File: src/rtl/tob_msg_tx.sv
// tob_msg_tx -- top-of-book message transmitter.
//
// Takes best-bid/best-ask snapshots from the order book and drops any
// snapshot identical to the last one accepted. Each accepted snapshot goes
// into a single pending slot, where a newer snapshot replaces an older one.
// The pending snapshot is serialised MSB byte first onto a byte-wide
// valid/ready stream as one fixed-length message:
//   MSG_TYPE, locate[15:0], bid price, bid shares, ask price, ask shares
//   [, sequence[31:0]]
//
// Build option:
//   TOB_TX_SEQ_EN  when defined, a 32-bit sequence field is appended
//                  (23-byte message). Otherwise the message is 19 bytes.
//
// Ports:
//   clkIn            clock, rising edge
//   rstIn            asynchronous active-high reset
//   snapValidIn      one-cycle snapshot strobe
//   snapLocateIn     instrument locate (16)
//   bidPriceIn       best buy price (32)
//   bidSharesIn      best buy quantity (32)
//   askPriceIn       best sell price (32)
//   askSharesIn      best sell quantity (32)
//   txDataOut        message byte (8)
//   txValidOut       txDataOut valid
//   txLastOut        final byte of message, qualified by txValidOut
//   txReadyIn        downstream accept
//   busyOut          message in flight or pending
//   overwriteCntOut  pending snapshots overwritten before sending, saturating (16)

module tob_msg_tx #(
    parameter logic [7:0] MSG_TYPE = 8'h51
) (
    input  logic        clkIn,
    input  logic        rstIn,
    input  logic        snapValidIn,
    input  logic [15:0] snapLocateIn,
    input  logic [31:0] bidPriceIn,
    input  logic [31:0] bidSharesIn,
    input  logic [31:0] askPriceIn,
    input  logic [31:0] askSharesIn,
    output logic [7:0]  txDataOut,
    output logic        txValidOut,
    output logic        txLastOut,
    input  logic        txReadyIn,
    output logic        busyOut,
    output logic [15:0] overwriteCntOut
);

`ifdef TOB_TX_SEQ_EN
    localparam int MSG_BYTES = 23;
`else
    localparam int MSG_BYTES = 19;
`endif
    localparam int         MSG_BITS = MSG_BYTES * 8;
    localparam logic [4:0] LAST_IDX = 5'(MSG_BYTES - 1);

    typedef enum logic {IDLE, SEND} state_t;

    state_t                state;
    logic [143:0]          snap;
    logic [143:0]          last_snap;
    logic [143:0]          pend_snap;
    logic                  last_valid;
    logic                  pending;
    logic                  accept;
    logic                  load;
    logic [MSG_BITS-1:0]   shreg;
    logic [4:0]            byte_cnt;
    logic                  tx_valid;
    logic                  tx_last;
    logic [15:0]           overwrite_cnt;
`ifdef TOB_TX_SEQ_EN
    logic [31:0]           seq;
`endif

    assign snap   = {snapLocateIn, bidPriceIn, bidSharesIn, askPriceIn, askSharesIn};
    // Before the first acceptance after reset there is no reference snapshot,
    // so anything (including all zeros) is accepted.
    assign accept = snapValidIn && (!last_valid || (snap != last_snap));
    assign load   = (state == IDLE) && pending;

    // Capture side: filter duplicates and keep the newest snapshot pending.
    // When a load happens in the same cycle as an acceptance, the load takes
    // the old slot content, so the new snapshot is not counted as an overwrite.
    always_ff @(posedge clkIn or posedge rstIn) begin
        if (rstIn) begin
            last_snap     <= '0;
            last_valid    <= 1'b0;
            pend_snap     <= '0;
            pending       <= 1'b0;
            overwrite_cnt <= '0;
        end else begin
            if (accept) begin
                last_snap  <= snap;
                last_valid <= 1'b1;
                pend_snap  <= snap;
                pending    <= 1'b1;
                if (pending && !load && (overwrite_cnt != 16'hFFFF)) begin
                    overwrite_cnt <= overwrite_cnt + 16'd1;
                end
            end else if (load) begin
                pending <= 1'b0;
            end
        end
    end

    // Transmit FSM. The shift register's top byte is the current output byte;
    // after the final shift it is all zeros, so txDataOut idles at zero.
    always_ff @(posedge clkIn or posedge rstIn) begin
        if (rstIn) begin
            state    <= IDLE;
            shreg    <= '0;
            byte_cnt <= '0;
            tx_valid <= 1'b0;
            tx_last  <= 1'b0;
`ifdef TOB_TX_SEQ_EN
            seq      <= '0;
`endif
        end else begin
            case (state)
                IDLE: begin
                    if (pending) begin
`ifdef TOB_TX_SEQ_EN
                        shreg <= {MSG_TYPE, pend_snap, seq + 32'd1};
                        seq   <= seq + 32'd1;
`else
                        shreg <= {MSG_TYPE, pend_snap};
`endif
                        byte_cnt <= '0;
                        tx_valid <= 1'b1;
                        tx_last  <= 1'b0;
                        state    <= SEND;
                    end
                end
                SEND: begin
                    if (txReadyIn) begin
                        shreg <= {shreg[MSG_BITS-9:0], 8'h00};
                        if (byte_cnt == LAST_IDX) begin
                            byte_cnt <= '0;
                            tx_valid <= 1'b0;
                            tx_last  <= 1'b0;
                            state    <= IDLE;
                        end else begin
                            byte_cnt <= byte_cnt + 5'd1;
                            tx_last  <= ((byte_cnt + 5'd1) == LAST_IDX);
                        end
                    end
                end
            endcase
        end
    end

    assign txDataOut       = shreg[MSG_BITS-1 -: 8];
    assign txValidOut      = tx_valid;
    assign txLastOut       = tx_last;
    assign busyOut         = pending || (state == SEND);
    assign overwriteCntOut = overwrite_cnt;

endmodule

File: config.mk
export PLATFORM = ihp-sg13g2
export DESIGN_NAME = tob_msg_tx
export DESIGN_NICKNAME = d
export VERILOG_FILES = /design/src/rtl/tob_msg_tx.sv
export SDC_FILE = /design/constraint.sdc
export NUM_CORES = 1
export LEC_CHECK = 0
export BUFFER_PORTS_ARGS = -buffer_cell sg13g2_buf_1
export CORE_MARGIN = 18
export CORE_UTILIZATION = 30
export CTS_CLUSTER_DIAMETER = 60
export DETAILED_ROUTE_END_ITERATION = 8
export SKIP_CTS_REPAIR_TIMING = 1
export SLEW_MARGIN = 15
export SYNTH_ARGS = -nofsm -noshare
export SYNTH_HDL_FRONTEND = slang
export SYNTH_SLANG_ARGS = --single-unit
File: constraint.sdc
create_clock -name clkIn -period 12.8 [get_ports clkIn]
set_input_delay 0.64 -clock clkIn [delete_from_list [all_inputs] [get_ports clkIn]]
set_output_delay 0.64 -clock clkIn [all_outputs]
set_load 0.005 [all_outputs]
==> results.json, run 1 <==
{
  "synth_nets": 1749,
  "place_area_mm2": 0.03005,
  "synth_cell_types": 28,
  "grt_max_degree": 9,
  "grt_usage_pct": 7.956,
  "worstPathMaxFanout": 8,
  "worst_path_most_repeated_cell": "buf_1",
  "hold_viol": 0,
  "rrSetupSlack_ns": 9.73,
  "drt-total-wl_mm": 74.27,
  "cts_sinks": 322,
  "metal3WireLength_mm": 31.93,
  "maxSlewViolCount": 0,
  "crit_type": "primary input to flop",
  "die_area_mm2": 0.1195,
  "clk_pin_slew_worst_paths_ns": 0.03,
  "n_antenna_cell": 0,
  "netlist_top_cells_area": "dfrbpq_1 (55%), mux2_1 (5.7%), nor2b_1 (5.1%), o21ai_1 (5.1%), a21oi_1 (4.4%)",
  "clockBufferDepth": 3,
  "ant_nets": 0,
  "slowest_delay_ns": 0.50,
  "n_tap_cell": 0,
  "p_sw_share_pct": 19.08,
  "vias": 12936,
  "combinationalPowerShare_pct": 9.9,
  "crit_buf_inv": 6,
  "final_common_cell": "buf_1",
  "synth.avg_cell_area_um2": 17.97,
  "synth_top_area_cell": "dfrbpq_1",
  "critPathSlowestCell": "nor4_1",
  "status": "complete, no violations",
  "rsz0062_at_grt": "false",
  "grt_first_pass_wirelength_mm": 105.9,
  "drive_above_1_share_pct": 5.029,
  "fin_crit_sh_pct": 25.66,
  "drtIter0Drc": 993,
  "die_x_um": 345.7,
  "drt-metal2-wl_mm": 38.05,
  "ios": 175,
  "setup_viol": 0,
  "metal4_length_mm": 4.300,
  "start_util_pct": 30.39,
  "grt-ovfl-total": 0,
  "hpwl_mm": 62.34,
  "switchingPower_w": 0.0005518,
  "synth_top_area_share_pct": 54.84,
  "fp-row-count": 81,
  "crit_required_ns": 12.96,
  "die_h_um": 345.7,
  "final_cell_mix": "buf_1 (346), dfrbpq_1 (322), nand2_1 (163)",
  "wire_per_inst_um": 38.91,
  "portBuffers": 174,
  "syn_to_final_growth_pct": 13.63,
  "drc": 0,
  "yosysSeqAreaShare_pct": 54.84,
  "cts_buffers": 50,
  "routabilityCongestion": 0.5170,
  "via_per_inst": 6.776,
  "p_leak_nw": 4054,
  "cts_tree": "built",
  "fin_worst_skew_ns": 0.01179,
  "fmax_mhz": 304.5,
  "syn-cell-area_mm2": 0.02877,
  "cp.arrival_ns": 3.44,
  "internal-power_w": 0.002336,
  "syn_inst": 1601,
  "relSlewSlack_pct": 77.90,
  "final_area_mm2": 0.03269,
  "cts-root-buf": "buf_16",
  "layout_min_cycle_time_ns": 3.284,
  "yosys_warnings": 1,
  "power_density_mw_per_mm2": 88.45,
  "first_global_vias": 12971,
  "synth-seq-cells": 322,
  "cp-end-kind": "flop",
  "cp_cell_sequence": "buf_1, xor2_1, nor4_1, nand4_1, nor3_1, nand4_1, o21ai_1, buf_1, buf_1, buf_1, buf_1, buf_1, mux2_2",
  "nets": 2050,
  "max-vdd-ir-drop_mv": 0.9994,
  "antenna_found_initial": 2,
  "drv_fanout": 0,
  "coreArea_mm2": 0.09465,
  "insertion_delay_ns": 0.28,
  "p_clk_share_pct": 33.8,
  "p_seq_share_pct": 56.2,
  "start_kind": "primary input",
  "finalSetupTns_ns": 0,
  "cpLargestDelayFamily": "buffers and inverters",
  "htree_levels": 3,
  "worstMarginPinSlew_ns": 0.5541,
  "maxCapViolCount": 0,
  "dr.pass1.iters": 4,
  "worst_hold_path_type": "flop to flop"
}
[logic make-up (layout without fill, tap and decap cells)]
logic type,count (synthesis),after routing,synth area share [%]
AOI/OAI and AO/OA,372,372,12.27
xor gates and xnor gates,72,72,3.633
buffers and inverters,230,538,6.781
DFF,322,322,54.84
muxes,127,127,8.238
and+or+nand+nor,478,478,14.24
[metal layers]
metal   GRT usage, %  vias to the layer above  share of wire [%]
Metal5             0                        -                  0
Metal2         20.09                     6203                 51
Metal4        0.5368                        0                5.8
Metal3         12.07                      434                 43
Metal1             -                     6299                  -
[flip-flops by register name, summed over array words and instances, names as in the netlist, 5 cells and up]
signal,cells
byte_cnt,5
shreg,152
overwriteCntOut,16
pend_snap,144
[path summary, 6_finish.rpt]
kind / depth (start not counted) / to / startpoint
max in group asynchronous: 9 / shreg[69] / rstIn
worst max-delay path: 13 / pend_snap[18] / bidSharesIn[28]
min in group asynchronous: 2 / overwriteCntOut[4] / rstIn
worst min register to register: 2 / shreg[122] / shreg[122]
worst max register to register: 12 / pend_snap[18] / pend_snap[92]
worst min-delay path: 2 / shreg[122] / shreg[122]
[layout make-up]
| type | count | area [um2] |
|---|---|---|
| Fill cell | 6047 | 61960 |
| Sequential cell | 322 | 15770 |
| Multi-Input combinational cell | 1049 | 11040 |
| Clock buffer | 58 | 2631 |
| Timing Repair Buffer | 346 | 2511 |
| Inverter | 133 | 723.9 |
| Clock inverter | 1 | 5.443 |
[power by group through the flow]
stage	registers, W	clock network [W]	logic [W]
final	0.00163	0.000978	0.000287
after global routing	0.00164	0.00101	0.000316
after floorplan	0.00163	0	0.000196
after CTS	0.00163	0.000977	0.000289
after global placement	0.00163	0	0.000282
after detailed placement	0.00164	0	0.000288
[through the flow]
stage	worst slack, ns	hold WS [ns]	power, W	instances	util, %
after floorplan	6.526	0.2613	0.001826	1601	-
after global placement	9.127	0.2724	0.001913	1850	31.75
after detailed placement	9.204	0.2772	0.001923	1850	31.75
after CTS	9.514	0.2835	0.002892	1909	34.54
after global routing	9.339	0.2955	0.002968	1909	34.54
final	9.516	0.2801	0.002891	1909	34.54
[worst min-delay path, stage by stage, from the launching register on]
cell and delay (ns):
dfrbpq_1 0.17, nand2_1 0.04, o21ai_1 0.04
[cell usage after synthesis]
master and instances:
nor2_2 1, buf_1 77, a21o_1 3, nor2b_1 162, nor4_2 1, nor4_1 31, nor2_1 49, and3_1 2
dfrbpq_1 322, nand2_1 163, buf_8 11, inv_1 133, mux2_2 36, buf_16 9, nand3b_1 1, mux2_1 91
nand2b_1 8, nand4_1 29, xor2_1 56, xnor2_1 16, a221oi_1 5, and2_1 5, a21oi_1 138, nand3_1 12
a22oi_1 65, o21ai_1 161, nor3_1 12, and4_1 2
No activity file was read; power rests on OpenSTA's default activity.
==> run 2: changes to the inputs <==
==> constraint.sdc (replaced) <==
create_clock -name clkIn -period 3.24 [get_ports clkIn]
set_input_delay 0.162 -clock clkIn [delete_from_list [all_inputs] [get_ports clkIn]]
set_output_delay 0.162 -clock clkIn [all_outputs]
set_load 0.005 [all_outputs]
==> results.json, run 2 (synthesis gave the netlist of run 1 again) <==
{
  "status": "complete, no violations",
  "power_density_mw_per_mm2": 348.4,
  "ios": 175,
  "largest-register": "shreg",
  "hold_viol": 0,
  "p_leak_nw": 4058,
  "relSlewSlack_pct": 75.88,
  "p_clk_share_pct": 33.8,
  "p_total_w": 0.01145,
  "clockBufferDepth": 3,
  "switchingPower_w": 0.002202,
  "start_kind": "flop",
  "worstPathMaxFanout": 8,
  "layout_min_cycle_time_ns": 2.574,
  "fin_worst_skew_ns": 0.01188,
  "portBuffers": 174,
  "cpLargestDelayFamily": "simple AND/OR/NAND/NOR gates",
  "cp.arrival_ns": 2.73,
  "ant_nets": 0,
  "nets": 2063,
  "grt-ovfl-total": 0,
  "post-place-ws_ns": 0.7122,
  "fin_crit_sh_pct": 79.45,
  "coreArea_mm2": 0.09465,
  "n_tap_cell": 0,
  "combinationalPowerShare_pct": 10.0,
  "syn_to_final_growth_pct": 14.20,
  "metal4_length_mm": 4.068,
  "worst_slack_ns": 0.6657,
  "cts-root-buf": "buf_16",
  "clk_pin_slew_worst_paths_ns": 0.03,
  "cts_tree": "built",
  "antenna_found_initial": 0,
  "final_common_cell": "buf_1",
  "crit_required_ns": 3.39,
  "die_x_um": 345.7,
  "cts_sinks": 322,
  "maxSlewViolCount": 0,
  "crit_buf_inv": 3,
  "grt_max_degree": 9,
  "final_cell_mix": "buf_1 (351), dfrbpq_1 (322), nand2_1 (163)",
  "finalSetupTns_ns": 0,
  "largest_reg_flops": 152,
  "cp_cell_sequence": "xor2_1, nor4_1, nand4_1, nor3_1, nand4_1, o21ai_1, buf_8, buf_1, buf_1, mux2_2",
  "cp-end-kind": "flop",
  "dr.pass1.iters": 4,
  "crit_type": "flop to flop",
  "drive_above_1_share_pct": 5.509,
  "insertion_delay_ns": 0.28,
  "routabilityCongestion": 0.5116,
  "worstMarginPinSlew_ns": 0.6049,
  "vias": 13072,
  "p_seq_share_pct": 56.2,
  "cts_buffers": 51,
  "drtIter0Drc": 997,
  "drv_fanout": 0,
  "max-vdd-ir-drop_mv": 7.402,
  "fp-row-count": 81,
  "n_antenna_cell": 0,
  "slowest_delay_ns": 0.48,
  "start_util_pct": 30.39,
  "first_global_vias": 13241,
  "grt_usage_pct": 8.033,
  "grt_first_pass_wirelength_mm": 107.5,
  "multi_input_area_mm2": 0.01104,
  "setup_viol": 0,
  "die_area_mm2": 0.1195,
  "drt-metal2-wl_mm": 38.12,
  "htree_levels": 3,
  "rsz0062_at_grt": "false",
  "fmax_mhz": 388.5,
  "fill_cells": 5975,
  "drc": 0,
  "drt-total-wl_mm": 75.41,
  "metal3WireLength_mm": 33.09,
  "regArea_mm2": 0.01577,
  "die_h_um": 345.7,
  "critPathSlowestCell": "nor4_1",
  "wire_per_inst_um": 39.19,
  "p_sw_share_pct": 19.24,
  "maxCapViolCount": 0,
  "worst_hold_path_type": "primary input to flop",
  "hpwl_mm": 62.70,
  "internal-power_w": 0.009239,
  "via_per_inst": 6.794
}
[run 2: tightest hold or removal path: stages]
cell,delay [ns]
buf_1,0.06
inv_1,0.05
o21ai_1,0.06
[run 2: layout make-up]
| type | count | share of cell area, % |
|---|---|---|
| multi-input cells | 1049 | 33.61 |
| clock inverters | 4 | 0.08836 |
| inverters | 133 | 2.209 |
| clock buffers | 58 | 8.008 |
| flip-flops and latches | 322 | 48.01 |
| repair buffers | 358 | 8.069 |
[run 2: worst paths after layout]
kind,startpoint,endpoint,slack [ns],depth (start not counted)
worst max-delay path,pend_snap[92],pend_snap[52],0.67,10
worst min-delay path,bidPriceIn[14],pend_snap[110],0.09,3
worst max register to register,pend_snap[92],pend_snap[52],0.67,10
worst min register to register,shreg[53],shreg[53],0.28,2
max in group asynchronous,rstIn,pend_snap[79],2.01,6
min in group asynchronous,rstIn,overwriteCntOut[5],0.34,3
[run 2: power by group through the flow]
stage                     Combinational, W  Clock (W)  Sequential (W)
after floorplan                   0.000775          0         0.00638
after global placement             0.00112          0         0.00645
after detailed placement           0.00114          0         0.00646
after CTS                          0.00115    0.00387         0.00643
after global routing               0.00126    0.00401         0.00648
final                              0.00115    0.00387         0.00643
[run 2: layer usage]
metal	part of all wire, %	GRT usage (%)	vias up
Metal4	5.4	0.4561	6
Metal3	44	12.48	420
Metal2	51	19.96	6317
Metal1	-	-	6329
Metal5	0.17	0.03384	-
[run 2: metrics by stage]
step | utilization, % | cell area, um2 | hold slack, ns | instances
finish | 34.71 | 32850 | 0.09226 | 1924
global route | 34.71 | 32850 | 0.02510 | 1924
CTS | 34.71 | 32850 | 0.04782 | 1924
detailed placement | 31.90 | 30190 | 0.2771 | 1862
global placement | 31.90 | 30190 | 0.2718 | 1862
floorplan | - | 28770 | 0.2613 | 1601
==> run 3: changes to the inputs <==
--- a/config.mk
+++ b/config.mk
@@ -5,6 +5,7 @@
 export SDC_FILE = /design/constraint.sdc
 export NUM_CORES = 1
 export LEC_CHECK = 0
+export ABC_AREA = 1
 export BUFFER_PORTS_ARGS = -buffer_cell sg13g2_buf_1
 export CORE_MARGIN = 18
 export CORE_UTILIZATION = 30
==> constraint.sdc (replaced) <==
create_clock -name clkIn -period 2.2 [get_ports clkIn]
set_input_delay 0.11 -clock clkIn [delete_from_list [all_inputs] [get_ports clkIn]]
set_output_delay 0.11 -clock clkIn [all_outputs]
set_load 0.005 [all_outputs]
==> results.json, run 3 <==
{
  "worst_hold_path_type": "primary input to flop",
  "status": "complete, no violations",
  "final_cell_mix": "nand2_1 (485), buf_1 (342), dfrbpq_1 (322)",
  "portBuffers": 174,
  "worst_path_most_repeated_cell": "nand2_1",
  "clk_pin_slew_worst_paths_ns": 0.02,
  "grt_usage_pct": 7.939,
  "via_per_inst": 5.725,
  "worstMarginPinSlew_ns": 0.3520,
  "synth-seq-cells": 322,
  "syn_to_final_growth_pct": 17.71,
  "largest-register": "shreg",
  "synth_ff_type": "dfrbpq_1",
  "start_util_pct": 30.43,
  "crit_required_ns": 2.34,
  "worstPathMaxFanout": 8,
  "hpwl_mm": 66.11,
  "power_density_mw_per_mm2": 492.8,
  "drv_fanout": 0,
  "start_kind": "primary input",
  "htree_levels": 3,
  "nets": 2627,
  "drc": 0,
  "cts_tree": "built",
  "drt-total-wl_mm": 79.07,
  "synth_top_area_share_pct": 50.92,
  "ant_nets": 0,
  "synth.avg_cell_area_um2": 14.65,
  "drtIter0Drc": 586,
  "crit_type": "primary input to flop",
  "cts-root-buf": "buf_16",
  "ios": 175,
  "syn_inst": 2114,
  "n_tap_cell": 0,
  "synth_top_area_cell": "dfrbpq_1",
  "final_common_cell": "nand2_1",
  "routabilityCongestion": 0.5208,
  "slowest_delay_ns": 0.36,
  "yosysSeqAreaShare_pct": 50.92,
  "netlist_top_cells_area": "dfrbpq_1 (51%), nand2_1 (11%), o21ai_1 (8.3%), mux2_1 (6.6%), nor2_1 (6.6%)",
  "yosys_warnings": 1,
  "fp-row-count": 84,
  "synth_common_cells": "nand2_1 (486), dfrbpq_1 (322), o21ai_1 (285)",
  "largest_reg_flops": 152,
  "antenna_found_initial": 0,
  "wire_per_inst_um": 31.72,
  "synth_nets": 2262,
  "synth_most_common_cell": "nand2_1",
  "maxCapViolCount": 0,
  "cts_sinks": 322,
  "final_util_pct": 35.81,
  "die_area_mm2": 0.1277,
  "cp-end-kind": "flop",
  "worst_slack_ns": 0.1485,
  "hold_viol": 0,
  "synth_cell_types": 27,
  "first_global_vias": 14864,
  "grt_first_pass_wirelength_mm": 112.0,
  "coreArea_mm2": 0.1018,
  "p_leak_nw": 4268,
  "cp.arrival_ns": 2.19,
  "fmax_mhz": 487.5,
  "clockBufferDepth": 3,
  "vias": 14272,
  "die_h_um": 357.3,
  "max-vdd-ir-drop_mv": 12.53,
  "relSlewSlack_pct": 85.96,
  "n_antenna_cell": 0,
  "post-place-ws_ns": 0.1502,
  "setup_viol": 0,
  "cts_buffers": 54,
  "maxSlewViolCount": 0,
  "dr.pass1.iters": 5,
  "layout_min_cycle_time_ns": 2.051,
  "insertion_delay_ns": 0.29,
  "grt-ovfl-total": 0,
  "grt_max_degree": 9,
  "syn-cell-area_mm2": 0.03098,
  "final_area_mm2": 0.03646,
  "drive_above_1_share_pct": 5.335,
  "die_x_um": 357.3,
  "finalSetupTns_ns": 0,
  "critPathSlowestCell": "dlygate4sd3_1",
  "cp_cell_sequence": "dlygate4sd3_1, buf_1, xnor2_1, nand2_1, nor2_1, nand2_1, nor2b_1, nand2_1, nor2_1, nand3_1, nand2_1, buf_2, buf_1, buf_1, nand2_1, o21ai_1",
  "fin_worst_skew_ns": 0.009062,
  "place_area_mm2": 0.03297,
  "fin_crit_sh_pct": 93.25
}
-- run 3: changes by cell type after synthesis, moves of 64 or more --
cell     previous run  this run
nand2_1           163       486
nor2_1             49       282
a21oi_1           138        74
inv_1             133       279
o21ai_1           161       285
nor2b_1           162         8
-- run 3: where the power goes --
group / internal (W) / total (W) / switching [W]
clock: 0.00405 / 0.00599 / 0.00194
sequential: 0.00928 / 0.00973 / 0.000449
combinational: 0.000989 / 0.00225 / 0.00126
total: 0.0143 / 0.0180 / 0.00365
-- run 3: worst max-delay path, delay by kind of cell --
| kind | cells | cell delay (ns) |
|---|---|---|
| AOI/OAI and AO/OA | 1 | 0.05 |
| xor gates and xnor gates | 1 | 0.13 |
| and+or+nand+nor | 9 | 0.98 |
| buffers and inverters | 5 | 0.91 |
-- run 3: cells by family (layout without fill, tap and decap cells) --
family / count (synthesis) / in the layout / share of synthesized area, %
buffers and inverters: 391 / 770 / 8.048
xor gates and xnor gates: 48 / 48 / 2.249
DFF: 322 / 322 / 50.92
AOI/OAI and AO/OA: 369 / 369 / 10.91
muxes: 113 / 113 / 6.619
and+or+nand+nor: 871 / 871 / 21.25
-- run 3: cell type report --
type                            instances  area (um2)
Multi-Input combinational cell       1401       12720
Timing Repair Buffer                  421        3620
Fill cell                            6593       65350
Clock inverter                          8       58.06
Inverter                              279        1524
Sequential cell                       322       15770
Clock buffer                           62        2769
-- run 3: final timing paths --
kind / from / cells past startpoint / to / slack (ns)
setup / recovery: askPriceIn[6] / 16 / pend_snap[114] / 0.15
hold / removal: bidSharesIn[1] / 3 / pend_snap[65] / 0.03
setup reg to reg: pend_snap[1] / 16 / pend_snap[114] / 0.18
hold reg to reg: shreg[147] / 2 / shreg[147] / 0.28
max in group asynchronous: rstIn / 6 / pend_snap[19] / 1.31
min in group asynchronous: rstIn / 3 / shreg[83] / 0.24
-- run 3: per-stage QoR --
stage	std cells	hold WS [ns]	total power, W
after floorplan	2114	0.2131	0.01117
after global placement	2382	0.2764	0.01192
after detailed placement	2382	0.2792	0.01197
after CTS	2452	-0.03006	0.01793
after global routing	2493	0.0005836	0.01853
final	2493	0.03085	0.01797
-- run 3: layer usage --
metal,GRT usage (%),wire [um],vias to the layer above
Metal3,16.39,44560,211
Metal4,0.03311,1573,8
Metal5,0.1499,404,-
Metal1,-,-,7631
Metal2,14.88,32530,6422
